--- src/rtl/bounce_gen.sv ---
// Switch-bounce emulator: turns a clean clk-synchronous level into a bouncy copy with a
// pseudo-random toggle burst after each edge, always settling to the new clean level.
module bounce_gen #(
    parameter int          BOUNCE_CYCLES  = 20000,
    parameter int          MIN_HOLD       = 50,
    parameter int          HOLD_RAND_BITS = 8,
    parameter logic [15:0] LFSR_SEED      = 16'hACE1
) (
    input  logic        clk,
    input  logic        rst_n,
    input  logic        enable,
    input  logic        clean_in,
    output logic        bouncy_out,
    output logic        busy,
    output logic [15:0] toggle_count
);
    localparam int WIN_W  = $clog2(BOUNCE_CYCLES);
    localparam int HOLD_W = $clog2(MIN_HOLD + (1 << HOLD_RAND_BITS));

    // An all-zero seed would lock the LFSR, so it is swapped for 1.
    localparam logic [15:0]       SEED      = (LFSR_SEED == 16'h0000) ? 16'h0001 : LFSR_SEED;
    localparam logic [15:0]       RAND_MASK = 16'((32'd1 << HOLD_RAND_BITS) - 32'd1);
    localparam logic [WIN_W-1:0]  WIN_LOAD  = WIN_W'(BOUNCE_CYCLES - 1);
    localparam logic [WIN_W-1:0]  WIN_ZERO  = {WIN_W{1'b0}};
    localparam logic [HOLD_W-1:0] HOLD_MIN  = HOLD_W'(MIN_HOLD);
    localparam logic [HOLD_W-1:0] HOLD_ZERO = {HOLD_W{1'b0}};

    localparam logic [0:0] ST_IDLE   = 1'b0;
    localparam logic [0:0] ST_BOUNCE = 1'b1;

    logic [0:0]        r_state;
    logic              r_bouncy;
    logic              r_target;
    logic [WIN_W-1:0]  r_window;
    logic [HOLD_W-1:0] r_hold;
    logic [15:0]       r_count;
    logic [15:0]       r_lfsr;

    logic [0:0]        w_state_nxt;
    logic              w_bouncy_nxt;
    logic              w_target_nxt;
    logic [WIN_W-1:0]  w_window_nxt;
    logic [HOLD_W-1:0] w_hold_nxt;
    logic [15:0]       w_count_nxt;
    logic [15:0]       w_lfsr_nxt;
    logic [HOLD_W-1:0] w_hold_load;
    logic [15:0]       w_count_inc;

    // Next-state logic: LFSR step, bounce window / hold countdown and output toggling.
    always_comb begin
        w_lfsr_nxt   = {1'b0, r_lfsr[15:1]} ^ (r_lfsr[0] ? 16'hB400 : 16'h0000);
        w_hold_load  = HOLD_MIN + HOLD_W'(r_lfsr & RAND_MASK);
        w_count_inc  = (r_count == 16'hFFFF) ? 16'hFFFF : (r_count + 16'd1);
        w_state_nxt  = r_state;
        w_bouncy_nxt = r_bouncy;
        w_target_nxt = r_target;
        w_window_nxt = r_window;
        w_hold_nxt   = r_hold;
        w_count_nxt  = r_count;
        case (r_state)
            ST_IDLE: begin
                if (!enable) begin
                    w_bouncy_nxt = clean_in;
                    w_target_nxt = clean_in;
                end else if (clean_in != r_target) begin
                    w_target_nxt = clean_in;
                    w_bouncy_nxt = clean_in;
                    w_window_nxt = WIN_LOAD;
                    w_hold_nxt   = w_hold_load;
                    w_count_nxt  = 16'd1;
                    w_state_nxt  = ST_BOUNCE;
                end else begin
                    w_state_nxt  = ST_IDLE;
                end
            end
            ST_BOUNCE: begin
                if (!enable) begin
                    w_bouncy_nxt = clean_in;
                    w_target_nxt = clean_in;
                    w_state_nxt  = ST_IDLE;
                end else if (clean_in != r_target) begin
                    // Re-edge restarts the window only; output and hold carry on.
                    w_target_nxt = clean_in;
                    w_window_nxt = WIN_LOAD;
                end else if (r_window == WIN_ZERO) begin
                    w_bouncy_nxt = r_target;
                    w_state_nxt  = ST_IDLE;
                    if (r_bouncy != r_target) begin
                        w_count_nxt = w_count_inc;
                    end else begin
                        w_count_nxt = r_count;
                    end
                end else begin
                    w_window_nxt = r_window - WIN_W'(1);
                    if (r_hold == HOLD_ZERO) begin
                        w_hold_nxt = w_hold_load;
                        if (r_lfsr[15]) begin
                            w_bouncy_nxt = ~r_bouncy;
                            w_count_nxt  = w_count_inc;
                        end else begin
                            w_bouncy_nxt = r_bouncy;
                        end
                    end else begin
                        w_hold_nxt = r_hold - HOLD_W'(1);
                    end
                end
            end
            default: begin
                w_state_nxt = ST_IDLE;
            end
        endcase
    end

    // State registers with asynchronous active-low reset.
    always_ff @(posedge clk or negedge rst_n) begin
        if (!rst_n) begin
            r_state  <= ST_IDLE;
            r_bouncy <= 1'b0;
            r_target <= 1'b0;
            r_window <= WIN_ZERO;
            r_hold   <= HOLD_ZERO;
            r_count  <= 16'd0;
            r_lfsr   <= SEED;
        end else begin
            r_state  <= w_state_nxt;
            r_bouncy <= w_bouncy_nxt;
            r_target <= w_target_nxt;
            r_window <= w_window_nxt;
            r_hold   <= w_hold_nxt;
            r_count  <= w_count_nxt;
            r_lfsr   <= w_lfsr_nxt;
        end
    end

    assign bouncy_out   = r_bouncy;
    assign busy         = (r_state == ST_BOUNCE);
    assign toggle_count = r_count;

endmodule

--- config.mk ---
export PLATFORM = asap7
export DESIGN_NAME = bounce_gen
export DESIGN_NICKNAME = d
export VERILOG_FILES = /design/src/rtl/bounce_gen.sv
export SDC_FILE = /design/constraint.sdc
export NUM_CORES = 1
export LEC_CHECK = 0
export ABC_AREA = 1
export BUFFER_PORTS_ARGS = -buffer_cell BUFx2_ASAP7_75t_R
export CAP_MARGIN = 40
export CORE_ASPECT_RATIO = 2
export CORE_MARGIN = 3
export CORE_UTILIZATION = 62
export CORNER = TC
export DETAILED_ROUTE_END_ITERATION = 8
export GPL_TIMING_DRIVEN = 0
export PLACE_DENSITY = 0.83
export SLEW_MARGIN = 20
export SYNTH_ARGS = -nofsm -noshare
export SYNTH_HDL_FRONTEND = slang
export SYNTH_SLANG_ARGS = --single-unit
--- constraint.sdc ---
# times in ps, capacitances in fF
create_clock -name clk -period 380 [get_ports clk]
set_input_delay 76 -clock clk [delete_from_list [all_inputs] [get_ports clk]]
set_output_delay 76 -clock clk [all_outputs]
set_load 0.5 [all_outputs]
Yosys cells after proc, flatten, opt, wreduce, memory -nomap -nowiden
Index checks and enable logic that the tools add are counted.
Storage, ports and cells
  register bits after elaboration: 59
  input port bits: 4
  output and inout bits: 18
  logic and storage cells: 75
Cells by class
  $add $sub $neg: 4
  eq/ne operators: 17
  multiplexer cells: 38
  bitwise gates (word level): 3
  reductions and logical operators: 6
Operators by type and width (count)
  $mux 16: 10
  $mux 15: 5
  $mux 9: 6
  $pmux 16 s2: 1
  $pmux 15 s2: 1
  $pmux 9 s2: 1
  $add 16x1->16 const B: 1
  $eq 16x16->1 const B: 1
  $xor 15x16->16: 1
  $logic_not 15->1: 1
  $sub 15x1->15 const B: 1
  $mux 1: 12
  $ne 2x2->1 const B: 5
  $add 6x8->9 const A: 1
  $logic_not 9->1: 1
  $ne 3x3->1 const B: 3
  $sub 9x1->9 const B: 1
  $ne 4x2->1 const B: 2
  $reduce_and 4->1: 2
  $reduce_and 7->1: 1
  $ne 3x1->1 const B: 2
  $reduce_and 5->1: 1
  $pmux 1 s2: 2
  $ne 3x2->1 const B: 1
  other kinds (3): 5

Logic depth before layout (Yosys ltp)
Gate-level depths: netlist of the first run.
  depth after elaboration: 8
  mapped depth: 9
  mapped depth without buffers: 9

Worst setup path after synthesis of the first run
No wires, ideal clock.
  kind: reg-to-reg
  from: register r_window[0]
  to: register r_window[10]
  library setup time: 28.1 ps
  arrival time: 277.9 ps
  required time: 351.9 ps
  setup slack: 74.0 ps
  stages on the path, launching flop included: 10
  buffers on the path: 2
  period minus slack after synthesis: 306.0 ps
  cells stage by stage: DFFASRHQNx1 -> NAND2x2 -> NOR2x2 -> NAND2x2 -> OAI21x1 -> AOI21x1 -> BUFx6f -> BUFx6f -> OAI21x1 -> OAI21x1
Between the ends
  word-level cells in the longest chain between the ends: 5
  elaborated cells on any way between the ends: 8
  those cells by class: add/sub: 1; eq/ne: 1; mux: 4; reduce/logical: 2
RTL lines
  from (decl): line 34  | logic [WIN_W-1:0] r_window;
  from (signal assigned): line 128  | r_window <= w_window_nxt;
  $sub 15x1->15: line 94  | w_window_nxt = r_window - WIN_W'(1);
  $mux 15: line 85  | end else if (r_window == WIN_ZERO) begin
  $mux 15: line 81  | end else if (clean_in != r_target) begin
  $mux 15: line 77  | if (!enable) begin
  $pmux 15 s2: line 60  | case (r_state)
Parallel ways exist; a longest one is shown, timed or not. The select of a mux whose other input is x is not followed.
A chain may end at the register's enable or synchronous reset.

Worst setup path in the final report of the first run
  from: register r_hold[0]
  to: register r_count[0] (netlist: toggle_count[0])
Between the ends
  word-level cells in the longest chain between the ends: 3
RTL lines
  from (decl): line 35  | logic [HOLD_W-1:0] r_hold;
  from (signal assigned): line 129  | r_hold <= w_hold_nxt;
  $logic_not 9->1: line 95  | if (r_hold == HOLD_ZERO) begin
  $ne 3x1->1 (no line)
  $reduce_and 7->1 (no line)
  to (signal assigned): line 130  | r_count <= w_count_nxt;
  to (decl): line 36  | logic [15:0] r_count;
No other way between the ends.

==> results of run 1 <==
-- layout make-up --
class                   count  area, sq um
plain buffers              14         1.65
clock buffers              11         1.20
clock inverters             5        0.437
fillers                   469         21.4
inverters                  51         2.25
multi-input cells         272         29.3
flip-flops and latches     59         22.4
well taps                  96         2.80
tie cells                  59         2.58
repair buffers             23         2.11
-- worst max-delay path by stage --
| stage | startpoint | end | slack [ps] | cells past startpoint |
|---|---|---|---|---|
| floorplan | r_window[0] | r_window[10] | 74 | 9 |
| global placement | clean_in | r_hold[6] | 52 | 8 |
| detailed placement | clean_in | toggle_count[1] | 49 | 8 |
| CTS | r_window[0] | toggle_count[6] | 50 | 8 |
| global route | r_window[8] | toggle_count[1] | 38 | 8 |
| finish | r_hold[0] | toggle_count[0] | 49 | 8 |
-- per-stage QoR --
step / hold slack (ps) / cell area, sq um / util
3_3_place_gp: 47.4 / 62.5 / 0.726
5_1_grt: 20.5 / 64.7 / 0.752
3_5_place_dp: 47.6 / 63.1 / 0.733
2_1_floorplan: 46.6 / 58.2 / -
4_1_cts: 21.2 / 64.7 / 0.752
6_report: 21.8 / 64.7 / 0.752
-- sequential cells by signal, indices dropped and copies added, names as in the netlist --
name / flops
r_lfsr: 16
toggle_count: 16
r_window: 15
r_hold: 9
bouncy_out: 1
busy: 1
r_target: 1
-- power by group through the flow --
stage / Clock (mW) / Combinational [mW] / Sequential [mW]
floorplan: 0 / 0.112 / 0.161
global placement: 0 / 0.129 / 0.163
detailed placement: 0 / 0.132 / 0.163
CTS: 0.137 / 0.133 / 0.159
global route: 0.143 / 0.140 / 0.160
finish: 0.135 / 0.133 / 0.159
-- placed cells by master (no fill, tap or decap) --
cell type	instances
XOR2x2	23
NAND2x2	3
NOR3x1	6
OAI21x1	62
AND4x1	1
AO21x1	32
NAND2x1	48
XNOR2x2	5
INVx3	1
BUFx6f	5
BUFx3	2
BUFx12f	2
INVx5	1
BUFx16f	1
INVx1	50
BUFx10	1
BUFx5	1
OR3x1	4
NOR2x2	2
TIEHIx1	59
OA21x2	2
AND2x2	9
INVx2	1
OAI22x1	3
NAND3x1	3
NOR2x1	44
BUFx2	27
DFFASRHQNx1	59
AND3x1	9
INVx4	3
AOI21x1	15
BUFx4	9
XOR2x1	1
-- layer usage --
layer,routed length (um),track usage,vias up
M1,-,-,1392
M2,304,0.0861,2024
M4,45,0.0121,29
M3,600,0.122,134
M5,35,0.0202,0
M7,0,0,-
M6,0,0,0
-- logic make-up (layout without fill, tap and decap cells) --
group / count (synthesis) / count (layout) / synth area share
simple gates: 129 / 129 / 0.220
compound gates: 114 / 114 / 0.223
buf+inv: 65 / 104 / 0.0700
flops: 59 / 59 / 0.402
xor+xnor: 29 / 29 / 0.0839
other cells: 1 / 59 / 0.000786
==> results.sh, run 1 <==
export IMPL_status="finished, final reports clean"
export IMPL_tns_ps=0
export IMPL_arrival_ps=374
export IMPL_drtIter0Drc=95
export IMPL_power_total_mw=0.428
export IMPL_p_switching_mw=0.168
export IMPL_dp_hpwl_um=786
export IMPL_ys_ff_latch=59
export IMPL_r2r_start="r_hold[0]"
export IMPL_synth_warnings=1
export IMPL_syn_area_sq_um=55.6
export IMPL_grt_start_max_net_pins=24
export IMPL_antenna_left=0
export IMPL_std_cell_rows=48
export IMPL_route_detailed_drc=0
export IMPL_worst_pin_slew_ps=104
export IMPL_routed_via_density=6.07
export IMPL_post_cts_resize_count=0
export IMPL_slowest_stage="DFFASRHQNx1"
export IMPL_synth_top_cell_by_area="DFFASRHQNx1"
export IMPL_swShare=0.394
export IMPL_finalClockSkew_ps=4.76
export IMPL_dpl_cell_count=574
export IMPL_grt_pass1_wl_mm=1.66
export IMPL_cap_violations=0
export IMPL_firstDrtPassIters=2
export IMPL_synth_seq_area_share=0.402
export IMPL_drive_gt1_frac=0.198
export IMPL_fin_crit_sh=0.870
export IMPL_core_sq_um=86.1
export IMPL_fin_ws_ps=49.5
export IMPL_ys_types=27
export IMPL_reg2reg_setup_slack_ps=49
export IMPL_ir_drop_mv=1.93
export IMPL_cts_tree="done"
export IMPL_synthArstFlopShare=1.00
export IMPL_yosys_top_cells_count="OAI21x1 (62), DFFASRHQNx1 (59), INVx1 (50)"
export IMPL_power_density_nw_per_um2=6610
export IMPL_synthMostInstantiatedCell="OAI21x1"
export IMPL_start_util=0.646
export IMPL_grt_util_all_layers=0.0506
export IMPL_finalCriticalPeriod_ps=331
export IMPL_ys_flop_type="DFFASRHQNx1"
export IMPL_die_y_um=19.4
export IMPL_syn_to_final_growth_pct=16.3
export IMPL_wl_per_cell_um=1.67
export IMPL_dieArea_sq_um=246
export IMPL_ctsHoldBuffers=0
export IMPL_num_vias=3579
export IMPL_die_width_um=12.7
export IMPL_intPower_mw=0.259
export IMPL_h_tree_depth=3
export IMPL_final_setup_viol_count=0
export IMPL_clk_pin_slew_ps=22
export IMPL_clockBufferDepth=2
export IMPL_numClockSinks=59
export IMPL_critPathMaxStageDelay_ps=77
export IMPL_cp_max_fo=10
export IMPL_io_pin_count=22
export IMPL_crit_required_ps=423
export IMPL_grt_pass1_vias=3582
export IMPL_pwr_share_comb=0.311
export IMPL_maxSlewViolCount=0
export IMPL_stdcell_count=590
export IMPL_avgSynthCellArea_sq_um=0.140
export IMPL_rsz0062_at_grt="no"
export IMPL_clk_latency_ps=63
export IMPL_crit_family="simple AND/OR/NAND/NOR gates"
export IMPL_relSlewSlack=0.675
export IMPL_pre_cts_ws_ps=48.6
export IMPL_r2r_end="toggle_count[0]"
export IMPL_hold_violations=0
export IMPL_start_kind="flop"
export IMPL_syn_inst=397
export IMPL_hold_class="in -> async"
export IMPL_p_leak_nw=46.0
export IMPL_clock_root_buffer="BUFx4"
export IMPL_pwr_share_clk=0.316
export IMPL_diodes=0
export IMPL_nets=493
export IMPL_crit_buf_inv=1
export IMPL_overflow=0
export IMPL_reg2regPathDepth=8
export IMPL_cts_setup_buffers=0
export IMPL_cts_inserted_buffers=9
export IMPL_p_seq_frac=0.373
export IMPL_path_cells="NAND2x1, NOR2x1, NAND2x1, NOR3x1, NOR2x2, BUFx5, OAI21x1, OAI21x1"
export IMPL_end_kind="flop"
export IMPL_fmax_mhz=3030
export IMPL_synth_top_area_frac=0.402
export IMPL_path_class="reg -> reg"
export IMPL_portBuffers=21
export IMPL_synth_area_leaders="DFFASRHQNx1 (40%), OAI21x1 (13%), NAND2x1 (7.5%)"
export IMPL_totalWireLength_um=985
export IMPL_place_congestion=0.574
Note: power is estimated with default switching activity, not from simulation.
==> run 2: changes to the inputs <==
- CORE_ASPECT_RATIO: 2 -> unset
- CORE_UTILIZATION: 62 -> 36
- PLACE_DENSITY: 0.83 -> unset
==> run 2 against run 1 <==
Effect of this change:
- final area shrank 0.16%
- worst hold slack lost 4.7 ps
- worst setup slack lost 1.5 ps
- non-clock buffer count shrank 1
- largest cell class unchanged
- critical path depth is the same
- total power grew 5.6%
- cell count shrank 1.2%
- critical path type unchanged
- clock power grew 19%
- clock-buffer cell count grew 3
==> results.sh, run 2 (synthesis results as in run 1) <==
export IMPL_die_width_um=18.4
export IMPL_wl_m4_um=68
export IMPL_io_pin_count=22
export IMPL_tns_ps=0
export IMPL_totalWireLength_um=998
export IMPL_power_total_mw=0.452
export IMPL_end_kind="flop"
export IMPL_status="finished, final reports clean"
export IMPL_h_tree_depth=3
export IMPL_fin_ws_ps=48.0
export IMPL_clockBufferDepth=2
export IMPL_antenna_left=0
export IMPL_cts_tree="done"
export IMPL_r2r_start="r_hold[0]"
export IMPL_cts_setup_buffers=0
export IMPL_crit_required_ps=424
export IMPL_syn_to_final_growth_pct=16.1
export IMPL_cp_max_fo=10
export IMPL_final_setup_viol_count=0
export IMPL_clk_latency_ps=63
export IMPL_diodes=0
export IMPL_start_util=0.370
export IMPL_num_vias=3498
export IMPL_route_m3_wl_um=467
export IMPL_route_detailed_drc=0
export IMPL_crit_path_start="r_hold[0]"
export IMPL_ir_drop_mv=2.07
export IMPL_numClockSinks=59
export IMPL_drive_gt1_frac=0.197
export IMPL_grt_start_max_net_pins=35
export IMPL_portBuffers=21
export IMPL_place_congestion=0.523
export IMPL_ctsHoldBuffers=0
export IMPL_post_cts_resize_count=0
export IMPL_fin_crit_sh=0.874
export IMPL_fmax_mhz=3010
export IMPL_finalClockSkew_ps=4.79
export IMPL_grt_pass1_vias=3296
export IMPL_m2Wirelength_um=441
export IMPL_relSlewSlack=0.678
export IMPL_p_leak_nw=46.1
export IMPL_dp_hpwl_um=746
export IMPL_die_y_um=18.4
export IMPL_hold_class="in -> async"
export IMPL_overflow=0
export IMPL_drtIter0Drc=50
export IMPL_path_class="reg -> reg"
export IMPL_finalCriticalPeriod_ps=332
export IMPL_maxSlewViolCount=0
export IMPL_nets=492
export IMPL_grt_util_all_layers=0.0377
export IMPL_routed_via_density=6.00
export IMPL_clock_root_buffer="BUFx4"
export IMPL_hold_violations=0
export IMPL_whs_ps=17.1
export IMPL_final_util=0.430
export IMPL_cts_inserted_buffers=9
export IMPL_cap_violations=0
export IMPL_start_kind="flop"
export IMPL_wl_per_cell_um=1.71
export IMPL_dieArea_sq_um=340
export IMPL_pre_cts_ws_ps=47.7
export IMPL_std_cell_rows=45
export IMPL_grt_pass1_wl_mm=1.67
export IMPL_layout_common_cells="OAI21x1 (62), DFFASRHQNx1 (59), TIEHIx1 (59), INVx1 (50), NAND2x1 (48)"
export IMPL_arrival_ps=376
export IMPL_firstDrtPassIters=3
export IMPL_worst_pin_slew_ps=103
export IMPL_power_density_nw_per_um2=6990
export IMPL_clk_pin_slew_ps=21
export IMPL_rsz0062_at_grt="no"
export IMPL_final_common_cell="OAI21x1"
export IMPL_core_sq_um=150
run 2: per-stage QoR:
step                      cells  area [sq um]
after floorplan             455          58.2
after global placement      566          62.3
after detailed placement    567          62.7
after CTS                   583          64.6
after global routing        583          64.6
final                       583          64.6
run 2: area by class of cell:
type / count / area [sq um]
fill: 762 / 85.6
multi-input combinational: 272 / 29.3
sequential: 59 / 22.4
tap: 90 / 2.62
tie: 59 / 2.58
inverter: 51 / 2.25
timing repair buffer: 22 / 1.87
clock buffer: 14 / 1.81
buffer: 14 / 1.65
clock inverter: 2 / 0.146
run 2: routing by layer:
layer | vias up | share of wire | global-route usage
M7 | - | 0 | 0
M6 | 0 | 0 | 0
M5 | 0 | 0.020 | 0.00886
M4 | 15 | 0.068 | 0.0183
M3 | 90 | 0.47 | 0.0691
M2 | 2003 | 0.44 | 0.0878
M1 | 1390 | - | -
run 2: worst paths after layout:
| kind | end | slack [ps] | cells after the start |
|---|---|---|---|
| setup / recovery | toggle_count[6] | 48 | 8 |
| setup reg to reg | toggle_count[6] | 48 | 8 |
| hold reg to reg | r_lfsr[11] | 47 | 1 |
| hold / removal | r_hold[5] | 17 | 1 |
| min in group clk | r_target | 36 | 2 |
| max in group asynchronous | r_lfsr[15] | 274 | 2 |
run 2: where the power goes:
| group | leakage (nW) | internal [mW] | switching [mW] |
|---|---|---|---|
| Sequential | 9.13 | 0.140 | 0.0184 |
| Combinational | 34.5 | 0.0557 | 0.0756 |
| Clock | 2.52 | 0.0908 | 0.0706 |
| Total | 46.1 | 0.287 | 0.165 |
run 2: critical path, cell delays in order (launching register included):
cell and delay [ps]:
DFFASRHQNx1 79, NAND2x1 34, NOR2x1 31, NAND2x1 32
NOR3x1 32, NOR2x2 34, BUFx5 42, OAI21x1 15
OAI21x1 10
==> run 3: changes to the inputs <==
- MAX_ROUTING_LAYER: unset -> M5
==> run 3 against run 2 <==
Effect of this change:
- via count increased by 0.29%
- total power decreased by 0.13%
- register-to-register slack about the same
- sequential share of layout area unchanged
- critical path type unchanged
- clock power about the same
- critical path depth unchanged
- worst hold slack got worse by 0.45 ps
- global-route usage increased by 1.1 points
- critical endpoint is now toggle_count[9]
- clock skew decreased by 0.20 ps
==> results.sh, run 3 (synthesis results as in run 1) <==
export IMPL_std_cell_rows=45
export IMPL_fin_crit_sh=0.872
export IMPL_hold_violations=0
export IMPL_finalClockSkew_ps=4.60
export IMPL_syn_to_final_growth_pct=16.1
export IMPL_maxSlewViolCount=0
export IMPL_diodes=0
export IMPL_ir_drop_mv=2.07
export IMPL_path_class="reg -> reg"
export IMPL_numClockSinks=59
export IMPL_final_common_cell="OAI21x1"
export IMPL_arrival_ps=376
export IMPL_drive_gt1_frac=0.197
export IMPL_die_width_um=18.4
export IMPL_multiInputGateArea_sq_um=29.3
export IMPL_status="finished, final reports clean"
export IMPL_slowest_stage="DFFASRHQNx1"
export IMPL_post_cts_resize_count=0
export IMPL_die_y_um=18.4
export IMPL_ctsHoldBuffers=0
export IMPL_p_leak_nw=46.1
export IMPL_wl_per_cell_um=1.71
export IMPL_clk_pin_slew_ps=21
export IMPL_totalWireLength_um=996
export IMPL_dp_hpwl_um=746
export IMPL_clk_latency_ps=63
export IMPL_portBuffers=21
export IMPL_cp_max_fo=10
export IMPL_firstDrtPassIters=4
export IMPL_start_util=0.370
export IMPL_relSlewSlack=0.676
export IMPL_route_detailed_drc=0
export IMPL_final_cell_area_sq_um=64.6
export IMPL_place_congestion=0.560
export IMPL_fillers=762
export IMPL_cts_inserted_buffers=9
export IMPL_tns_ps=0
export IMPL_core_sq_um=150
export IMPL_grt_util_all_layers=0.0490
export IMPL_grt_pass1_vias=3295
export IMPL_worst_pin_slew_ps=104
export IMPL_post_dp_cell_area_sq_um=62.7
export IMPL_grt_pass1_wl_mm=1.67
export IMPL_crit_buf_inv=1
export IMPL_routed_via_density=6.02
export IMPL_cts_tree="done"
export IMPL_finalCriticalPeriod_ps=331
export IMPL_layout_common_cells="OAI21x1 (62), DFFASRHQNx1 (59), TIEHIx1 (59), INVx1 (50), NAND2x1 (48)"
export IMPL_cap_violations=0
export IMPL_overflow=0
export IMPL_nets=492
export IMPL_dieArea_sq_um=340
export IMPL_io_pin_count=22
export IMPL_rsz0062_at_grt="no"
export IMPL_cts_setup_buffers=0
export IMPL_crit_required_ps=425
export IMPL_crit_family="simple AND/OR/NAND/NOR gates"
export IMPL_critPathMaxStageDelay_ps=79
export IMPL_start_kind="flop"
export IMPL_end_kind="flop"
export IMPL_clock_root_buffer="BUFx4"
export IMPL_h_tree_depth=3
export IMPL_fmax_mhz=3020
export IMPL_grt_start_max_net_pins=35
export IMPL_hold_class="in -> async"
export IMPL_clockBufferDepth=2
export IMPL_final_setup_viol_count=0
export IMPL_num_vias=3508
export IMPL_drtIter0Drc=43
export IMPL_antenna_left=0
export IMPL_register_area_sq_um=22.4
export IMPL_path_cells="NAND2x1, NOR2x1, NAND2x1, NOR3x1, NOR2x2, BUFx5, OAI21x1, OAI21x1"
export IMPL_power_density_nw_per_um2=6980
[run 3: cell counts in the layout (fill, tap and decap cells not counted)]
Identical to the previous run, type by type.
[run 3: final timing paths]
| path | start | endpoint | slack, ps | depth (start not counted) |
|---|---|---|---|---|
| max reg2reg | r_hold[0] | toggle_count[9] | 49 | 8 |
| max | r_hold[0] | toggle_count[9] | 49 | 8 |
| min | rst_n | r_hold[5] | 17 | 1 |
| max in group asynchronous | rst_n | r_lfsr[15] | 274 | 2 |
| min reg2reg | r_lfsr[12] | r_lfsr[11] | 47 | 1 |
| min in group clk | clean_in | r_target | 36 | 2 |
[run 3: area by class of cell]
cell class                 instances  share of cell area
multi-input combinational        272               0.454
sequential                        59               0.346
clock inverter                     2             0.00226
buffer                            14              0.0255
timing repair buffer              22              0.0289
clock buffer                      14              0.0280
inverter                          51              0.0347
tie                               59              0.0399
tap                               90              0.0406
[run 3: through the flow]
stage	utilization	setup WS [ps]	instances	hold WS [ps]	power (mW)
final	0.430	48.5	583	16.6	0.451
after global routing	0.430	34.7	583	14.2	0.471
after CTS	0.430	48.9	583	16.9	0.457
after detailed placement	0.417	47.7	567	47.2	0.295
after global placement	0.415	49.9	566	47.6	0.292
after floorplan	-	74.0	455	46.6	0.273
[run 3: report_power, final]
group          internal [mW]  total [mW]  leakage (nW)  switching [mW]
logic                 0.0557       0.131          34.5          0.0754
clock network         0.0908       0.161          2.52          0.0700
registers              0.140       0.159          9.13          0.0185
total                  0.287       0.451          46.1           0.164
[run 3: metal layers]
metal | GRT usage | wire, um | up-vias
M7 | - | 0 | -
M6 | - | 0 | 0
M5 | 0.00886 | 20 | 0
M4 | 0.0171 | 67 | 19
M3 | 0.0693 | 465 | 100
M2 | 0.0884 | 442 | 1999
M1 | - | - | 1390
